**src/rtl/pkt_fetch.sv**
```systemverilog
// ---------------------------------------------------------------------------
// pkt_fetch
//
// Packet fetch stage between pkt_ram and the match-action pipeline. Walks a
// contiguous packet trace in pkt_ram: each packet is a length word followed by
// len data words, and a zero length word terminates the trace. For every
// packet the length word and the first HDR_WORDS data words are gathered into
// a header vector, offered downstream on a valid/ready handshake.
//
// Ports
//   clk         single clock, rising edge
//   rst         asynchronous active-high reset
//   start       begin walking at start_addr (only honoured in IDLE / DONE)
//   start_addr  address of the first packet's length word
//   pkt_addr    registered pkt_ram read address
//   pkt_data    pkt_ram read data, valid the cycle after pkt_addr
//   hdr_valid   header vector available
//   hdr_ready   downstream accepts the vector
//   hdr_data    captured words, word 0 in the LSBs, unused words zero
//   hdr_len     packet length in words (length word excluded)
//   hdr_base    address of the packet's length word
//   busy        high from accepted start until the terminating word
//   done        sticky, set by the terminating word, cleared by next start
//   pkt_count   packets handed off since the last accepted start (wraps)
//
// State table
//   state  | meaning
//   IDLE   | waiting for start after reset
//   LEN    | pkt_addr points at the length word
//   LENCAP | length word on pkt_data; decide packet or end of trace
//   HDR    | driving header word addresses, capturing the previous word
//   LAST   | capturing the final header word
//   OUT    | header vector offered downstream, held until accepted
//   DONE   | trace finished; waiting for a restart
// ---------------------------------------------------------------------------
module pkt_fetch #(
    parameter int DATA_WIDTH = 32,
    parameter int ADDR_WIDTH = 16,
    parameter int HDR_WORDS  = 4
) (
    input  logic                            clk,
    input  logic                            rst,
    input  logic                            start,
    input  logic [ADDR_WIDTH-1:0]           start_addr,
    output logic [ADDR_WIDTH-1:0]           pkt_addr,
    input  logic [DATA_WIDTH-1:0]           pkt_data,
    output logic                            hdr_valid,
    input  logic                            hdr_ready,
    output logic [HDR_WORDS*DATA_WIDTH-1:0] hdr_data,
    output logic [ADDR_WIDTH-1:0]           hdr_len,
    output logic [ADDR_WIDTH-1:0]           hdr_base,
    output logic                            busy,
    output logic                            done,
    output logic [15:0]                     pkt_count
);

    localparam int CNT_W = $clog2(HDR_WORDS + 1);

    typedef enum logic [2:0] {
        IDLE,
        LEN,
        LENCAP,
        HDR,
        LAST,
        OUT,
        DONE
    } state_t;

    state_t                state;
    logic [ADDR_WIDTH-1:0] base;
    logic [ADDR_WIDTH-1:0] len;
    logic [CNT_W-1:0]      k;         // index of the header word currently addressed
    logic [CNT_W-1:0]      last_idx;  // n-1, terminal value for k

    logic [ADDR_WIDTH-1:0] len_in;
    logic [CNT_W-1:0]      n_in;
    logic [CNT_W-1:0]      wr_idx;
    logic [ADDR_WIDTH-1:0] next_base;

    // base and len are only updated while no vector is offered, so they can
    // serve directly as the stable header side-band outputs.
    assign hdr_base = base;
    assign hdr_len  = len;

    always_comb begin
        len_in    = pkt_data[ADDR_WIDTH-1:0];
        n_in      = (len_in < ADDR_WIDTH'(HDR_WORDS)) ? len_in[CNT_W-1:0]
                                                      : CNT_W'(HDR_WORDS);
        // Read data lags the address by one cycle: in HDR the word arriving is
        // the one addressed last cycle; in LAST it is the one addressed by k.
        wr_idx    = (state == LAST) ? k : (k - CNT_W'(1));
        next_base = base + len + ADDR_WIDTH'(1);
    end

    always_ff @(posedge clk or posedge rst) begin
        if (rst) begin
            state     <= IDLE;
            base      <= '0;
            len       <= '0;
            k         <= '0;
            last_idx  <= '0;
            pkt_addr  <= '0;
            hdr_valid <= 1'b0;
            hdr_data  <= '0;
            busy      <= 1'b0;
            done      <= 1'b0;
            pkt_count <= '0;
        end else begin
            case (state)
                IDLE, DONE: begin
                    if (start) begin
                        base      <= start_addr;
                        pkt_addr  <= start_addr;
                        pkt_count <= '0;
                        done      <= 1'b0;
                        busy      <= 1'b1;
                        state     <= LEN;
                    end
                end

                LEN: begin
                    state <= LENCAP;
                end

                LENCAP: begin
                    len      <= len_in;
                    hdr_data <= '0;
                    if (len_in == '0) begin
                        busy  <= 1'b0;
                        done  <= 1'b1;
                        state <= DONE;
                    end else begin
                        last_idx <= n_in - CNT_W'(1);
                        k        <= '0;
                        pkt_addr <= base + ADDR_WIDTH'(1);
                        state    <= HDR;
                    end
                end

                HDR: begin
                    if (k != '0) begin
                        for (int i = 0; i < HDR_WORDS; i++) begin
                            if (wr_idx == CNT_W'(i))
                                hdr_data[i*DATA_WIDTH +: DATA_WIDTH] <= pkt_data;
                        end
                    end
                    // Words beyond n are skipped: the address stops advancing
                    // once the last header word has been driven.
                    if (k == last_idx) begin
                        state <= LAST;
                    end else begin
                        k        <= k + CNT_W'(1);
                        pkt_addr <= pkt_addr + ADDR_WIDTH'(1);
                    end
                end

                LAST: begin
                    for (int i = 0; i < HDR_WORDS; i++) begin
                        if (wr_idx == CNT_W'(i))
                            hdr_data[i*DATA_WIDTH +: DATA_WIDTH] <= pkt_data;
                    end
                    hdr_valid <= 1'b1;
                    state     <= OUT;
                end

                OUT: begin
                    if (hdr_ready) begin
                        hdr_valid <= 1'b0;
                        pkt_count <= pkt_count + 16'd1;
                        base      <= next_base;
                        pkt_addr  <= next_base;
                        state     <= LEN;
                    end
                end

                default: begin
                    state <= IDLE;
                end
            endcase
        end
    end

endmodule

```
**config.mk**
```make
export PLATFORM = ihp-sg13g2
export DESIGN_NAME = pkt_fetch
export DESIGN_NICKNAME = d
export VERILOG_FILES = /design/src/rtl/pkt_fetch.sv
export SDC_FILE = /design/constraint.sdc
export NUM_CORES = 1
export LEC_CHECK = 0
export BUFFER_PORTS_ARGS = -buffer_cell sg13g2_buf_2
export CAP_MARGIN = 10
export CORE_UTILIZATION = 54
export CTS_BUF_LIST = sg13g2_buf_16
export DETAILED_ROUTE_END_ITERATION = 12
export GPL_TIMING_DRIVEN = 0
export PLACE_DENSITY_LB_ADDON = 0.05
export SLEW_MARGIN = 0
export SYNTH_ARGS = -nofsm -noshare
export SYNTH_HDL_FRONTEND = slang
export SYNTH_SLANG_ARGS = --single-unit
```
**constraint.sdc**
```tcl
create_clock -name clk -period 9.2 [get_ports clk]
set_clock_uncertainty 0.05 [all_clocks]
set_input_delay 0.46 -clock clk [delete_from_list [all_inputs] [get_ports clk]]
set_output_delay 0.46 -clock clk [all_outputs]
set_load 0.1 [all_outputs]
```
==> impl_metrics.tcl, run 1 <==
set metrics [dict create \
    status "completed" \
    yosysTopAreaCell "dfrbpq_1" \
    yosysSeqAreaShare 0.548 \
    postCtsResizedCells 0 \
    cts_max_level 2 \
    syn_inst 1076 \
    gp_congestion 0.583 \
    fmax_mhz 366 \
    min_period_over_period 0.297 \
    grt-ovfl-total 0 \
    hold_viol 0 \
    vias 9117 \
    required_ns 9.27 \
    dp_hpwl_mm 36.9 \
    die_w_um 219 \
    final_core_util 0.681 \
    grt_pass1_vias 9399 \
    routedWlPerCell_um 31.8 \
    arrival_ns 2.80 \
    totalWireLength_mm 46.1 \
    dominantRegCellSynth "dfrbpq_1" \
    slew-limit-headroom 0.811 \
    vias_per_cell 6.29 \
    ys_ff_latch 204 \
    end_kind "register" \
    fp.dieH_um 219 \
    finalMaxSlewViolations 0 \
    final_nets 1501 \
    worstSetupPathType "reg -> reg" \
    io_pins 247 \
    wl_metal2_mm 23.2 \
    drive_gt1_frac 0.211 \
    drc 0 \
    place_ws_ns 6.54 \
    power_mw 4.63 \
    fanout_violations 0 \
    dr.pass1.iters 5 \
    p_leak_nw 825 \
    cts_setup_buffers 0 \
    hold_class "reg -> reg" \
    n_antenna_cell 0 \
    maxCapViolations 0 \
    taps 0 \
    tightest_slew_ns 0.474 \
    syn_to_final_growth_pct 24.3 \
    fillers 1600 \
    syn_avg_cell_area_um2 16.9 \
    startpoint_type "register" \
    synth_top_area_share 0.548 \
    fin_tns_setup_ns 0 \
    grt_max_degree 9 \
    synth.distinct_cells 36 \
    root_buffer "buf_16" \
    wl_metal3_mm 21.1 \
    rows 48 \
    synthTopCellsByArea "dfrbpq_1, o21ai_1, nand2_1, mux2_1, xnor2_1" \
    hold_buffers 0 \
    yosysWarnings 1 \
    syn_area_um2 18200 \
    setup_ws_ns 6.46 \
    fin_crit_ns 2.74 \
    grt_first_pass_wirelength_mm 68.5 \
    dpl_cell_area_um2 21100 \
    irDropWorstVdd_v 0.00425 \
    p_per_area_nw_per_um2 204 \
    setup_viol 0 \
    synthesis.nets 1128 \
    grt.total_usage 0.125 \
    io_buffers 245 \
    wl_metal4_mm 1.71 \
    cts_tree "done" \
    clk_latency_ns 0.25 \
    clk_path_buf_depth 3 \
    ant_nets 0 \
    cts.clk_slew.worst_paths_ns 0.03 \
    die-area_um2 47800 \
    fp.coreArea_um2 33300 \
    initialDrtViolationCount 504 \
    clock-sinks 204 \
    rsz0062_at_grt "no" \
    crit_path_max_fanout 8 \
    final_area_um2 22600 \
    start_util 0.548 \
    numCtsBuffers 31 \
    antenna_found_initial 0 \
]
[layout by cell type, fill, tap and decap left out, types with 9 or more instances in the layout]
| cell | instances |
|---|---|
| a21o_1 | 11 |
| a21oi_1 | 47 |
| a22oi_1 | 23 |
| and2_1 | 20 |
| buf_1 | 163 |
| buf_16 | 34 |
| buf_2 | 255 |
| dfrbpq_1 | 204 |
| inv_1 | 21 |
| mux2_1 | 33 |
| nand2_1 | 211 |
| nand2b_1 | 13 |
| nand3_1 | 33 |
| nor2_1 | 46 |
| nor2b_1 | 9 |
| nor3_1 | 16 |
| o21ai_1 | 191 |
| xnor2_1 | 39 |
| xor2_1 | 23 |
[flip-flops by register name, indices dropped and copies added (netlist names)]
register / count
hdr_data: 128
k: 3
pkt_addr: 16
pkt_count: 16
busy: 1
hdr_valid: 1
hdr_base: 16
state: 3
last_idx: 3
done: 1
hdr_len: 16
[path summary, 6_finish.rpt]
check / from / endpoint / slack, ns / cells after the start
min in group asynchronous: rst / pkt_addr[7] / 0.79 / 3
setup reg to reg: state[0] / pkt_addr[15] / 6.46 / 17
setup / recovery: state[0] / pkt_addr[15] / 6.46 / 17
hold reg to reg: hdr_data[60] / hdr_data[60] / 0.23 / 2
hold / removal: hdr_data[60] / hdr_data[60] / 0.23 / 2
max in group asynchronous: rst / pkt_count[13] / 7.64 / 6
[power breakdown]
part	internal, mW	switching, mW
sequential	1.56	0.116
combinational	0.591	1.58
clock	0.522	0.264
[per-stage QoR]
step | hold slack (ns) | cells
after CTS | 0.232 | 1450
after global routing | 0.240 | 1450
final | 0.228 | 1450
after detailed placement | 0.225 | 1416
after global placement | 0.220 | 1321
after floorplan | 0.215 | 1076
[cell usage after synthesis (2+ instances only)]
master and count:
nand2_1 211, dfrbpq_1 204, o21ai_1 191, buf_1 68, a21oi_1 47, nor2_1 46, xnor2_1 39, mux2_1 33
nand3_1 33, a22oi_1 23, xor2_1 23, inv_1 21, and2_1 20, nor3_1 16, nand2b_1 13, a21o_1 11
buf_2 10, nor2b_1 9, or2_1 8, nor4_1 7, a221oi_1 6, and4_1 6, nand3b_1 5, and3_1 4
buf_8 4, nand4_1 4, nor2_2 3, buf_4 2, nand2_2 2
[final cells by class]
type,instances,area [um^2],share of cell area
clock inverters,1,10.9,0.000481
plain buffers,85,753,0.0333
multi-input cells,764,7340,0.324
flip-flops and latches,204,9990,0.441
inverters,23,140,0.00617
clock buffers,33,1500,0.0661
repair buffers,340,2910,0.129
[logic make-up (layout without fill, tap and decap cells)]
family | after synthesis | after routing | synth area share
AND/OR/NAND/NOR | 389 | 389 | 0.174
flip-flops | 204 | 204 | 0.548
XOR/XNOR | 62 | 62 | 0.0494
buffers and inverters | 108 | 482 | 0.0490
multiplexers | 34 | 34 | 0.0339
AO/OA/AOI/OAI | 279 | 279 | 0.145
[routing by layer]
layer	part of all wire	GRT usage
Metal5	0.00046	0
Metal4	0.037	0.00386
Metal3	0.46	0.201
Metal2	0.50	0.305
[worst max-delay path, stage by stage, from the launching register on]
cell      delay, ns
dfrbpq_1       0.18
buf_8          0.07
buf_1          0.22
nand3b_1       0.22
buf_8          0.13
buf_1          0.20
mux2_1         0.22
nand3_1        0.11
nor2_2         0.12
and2_1         0.15
and3_1         0.15
buf_8          0.09
nand2_2        0.06
a21oi_1        0.14
nand2_1        0.11
xnor2_1        0.11
a221oi_1       0.17
a22oi_1        0.09
No activity file was read; power rests on OpenSTA's default activity.
==> inputs of run 2 (changes only) <==
ABC_AREA = 1   (was default)
clock period = 2.8 ns   (was 9.2 ns; I/O delays follow)
==> impl_metrics.tcl, run 2 <==
set metrics [dict create \
    status "completed" \
    clk_path_buf_depth 3 \
    rsz0062_at_grt "no" \
    syn_inst 950 \
    fin_crit_ns 2.59 \
    fanout_violations 0 \
    cts_setup_buffers 0 \
    power_mw 16.2 \
    netlist_top_cells_count "dfrbpq_1, mux2_1, nand2_1" \
    taps 0 \
    rows 47 \
    final_cell_mix "buf_2, dfrbpq_1, mux2_1" \
    root_buffer "buf_16" \
    maxCapViolations 0 \
    n_antenna_cell 0 \
    io_buffers 246 \
    min_period_over_period 0.926 \
    slew-limit-headroom 0.817 \
    startpoint_type "register" \
    p_leak_nw 791 \
    top_register "hdr_data" \
    combPwrFrac 0.480 \
    grt_pass1_vias 8164 \
    whs_path_depth 3 \
    required_ns 2.87 \
    crit_path_max_fanout 8 \
    cts_tree "done" \
    internal_power_mw 9.32 \
    fmax_mhz 386 \
    yosysTopAreaCell "dfrbpq_1" \
    multiInputGateArea_um2 6520 \
    antenna_found_initial 0 \
    r2r_cells 18 \
    fillers 1488 \
    fp.coreArea_um2 31800 \
    irDropWorstVdd_v 0.00837 \
    tightest_slew_ns 0.458 \
    arrival_ns 2.67 \
    cts.clk_slew.worst_paths_ns 0.03 \
    end_kind "register" \
    cts_max_level 2 \
    vias 7837 \
    finalMaxSlewViolations 0 \
    yosysSeqAreaShare 0.575 \
    numCtsBuffers 31 \
    fp.dieH_um 214 \
    p_sw_mw 6.89 \
    grt_first_pass_wirelength_mm 60.5 \
    synth_most_common_cell "dfrbpq_1" \
    crit_chain "inv_4 -> nor2_2 -> nand2_1 -> buf_4 -> buf_2 -> buf_1 -> buf_1 -> buf_1 -> inv_1 -> nor2_2 -> inv_1 -> nand2_1 -> nor2_1 -> a21o_1 -> buf_1 -> buf_1 -> buf_1 -> mux2_1" \
    drc 0 \
    crit_slowest_cell "buf_1" \
    clock-sinks 204 \
    initialDrtViolationCount 350 \
    power.share.clock 0.158 \
    synth_top_area_share 0.575 \
    final_nets 1353 \
    clk_latency_ns 0.24 \
    grt_max_degree 9 \
    grt-ovfl-total 0 \
    fin_worst_hold_slack_ns 0.0293 \
    register_area_um2 9990 \
    die_w_um 214 \
    stdcell_count 1302 \
    syn_to_final_growth_pct 24.7 \
    final_common_cell "buf_2" \
    io_pins 247 \
    cp_slowest_stage_delay_ns 0.27 \
    largest_register_ffs 128 \
    synth.distinct_cells 30 \
    switching_share 0.425 \
    dominantRegCellSynth "dfrbpq_1" \
    dr.pass1.iters 5 \
    synthTopCellsByArea "dfrbpq_1, mux2_1, nand2_1, nor2_1, a21oi_1" \
    totalWireLength_mm 41.1 \
    ant_nets 0 \
    cpMostUsedCell "buf_1" \
    dp_hpwl_mm 32.9 \
    ys_ff_latch 204 \
    start_util 0.547 \
    setup_ws_ns 0.206 \
    die-area_um2 46000 \
    worstSetupPathType "reg -> reg" \
    yosysWarnings 1 \
    synthesis.nets 1002 \
    dp.cells 1268 \
    syn_area_um2 17400 \
    hold_viol 0 \
    seq_power_share 0.362 \
    gp_congestion 0.587 \
    p_per_area_nw_per_um2 748 \
    place_ws_ns -0.0228 \
    routedWlPerCell_um 31.6 \
    hold_class "in -> reg" \
    setup_viol 0 \
    syn_avg_cell_area_um2 18.3 \
    drive_gt1_frac 0.239 \
    grt.total_usage 0.117 \
    vias_per_cell 6.02 \
]
==> run 2: through the flow <==
stage | instance area (um^2) | util | setup TNS, ns
2_1_floorplan | 17400 | - | 0
3_3_place_gp | 19600 | 0.617 | -5.84
3_5_place_dp | 20100 | 0.633 | -0.0970
4_1_cts | 21700 | 0.681 | 0
5_1_grt | 21700 | 0.681 | 0
6_report | 21700 | 0.681 | 0
==> run 2: power groups by stage <==
stage | Sequential (mW) | Clock (mW) | Combinational, mW
after global routing | 5.96 | 2.68 | 8.20
after detailed placement | 5.89 | 0 | 7.75
after CTS | 5.88 | 2.58 | 7.75
after floorplan | 8.95 | 0 | 2.82
final | 5.87 | 2.56 | 7.77
after global placement | 5.93 | 0 | 7.48
==> run 2: final cells by class <==
class / count / share of cell area
buffer: 41 / 0.0142
clock buffer: 33 / 0.0691
clock inverter: 1 / 0.000502
inverter: 104 / 0.0265
multi-input combinational: 601 / 0.301
sequential: 204 / 0.461
timing repair buffer: 318 / 0.128
==> run 2: kinds of logic (layout without fill, tap and decap cells) <==
family	Yosys count	count (layout)	share of synthesized area
AOI/OAI and AO/OA	147	147	0.0831
xor gates and xnor gates	9	9	0.00751
buffers and inverters	145	497	0.0506
DFF	204	204	0.575
muxes	128	128	0.134
and+or+nand+nor	317	317	0.150
==> run 2: timing repair <==
item | in CTS | in global routing
resized for setup | 1 | 12
hold buffers | 0 | 0
setup endpoints to repair | 10 | 105
==> run 2: critical path: cells and delay by family (launching register included) <==
kind / cells / cell delay [ns]
AO/OA/AOI/OAI: 1 / 0.12
buffers and inverters: 11 / 1.45
flip-flops: 1 / 0.20
multiplexers: 1 / 0.22
AND/OR/NAND/NOR: 5 / 0.42
==> run 2: final timing paths <==
kind	slack, ns	from	endpoint
min reg2reg	0.23	last_idx[2]	last_idx[2]
max reg2reg	0.21	state[1]	hdr_data[22]
max in group asynchronous	1.67	rst	hdr_data[42]
max	0.21	state[1]	hdr_data[22]
min	0.03	pkt_data[14]	hdr_len[14]
min in group asynchronous	0.39	rst	hdr_data[67]
==> run 2: routing by layer <==
layer | wire, um | up-vias | GRT usage
Metal4 | 1560 | 0 | 0.00587
Metal1 | - | 4039 | -
Metal5 | 0 | - | 0
Metal2 | 20500 | 3613 | 0.276
Metal3 | 19000 | 185 | 0.193
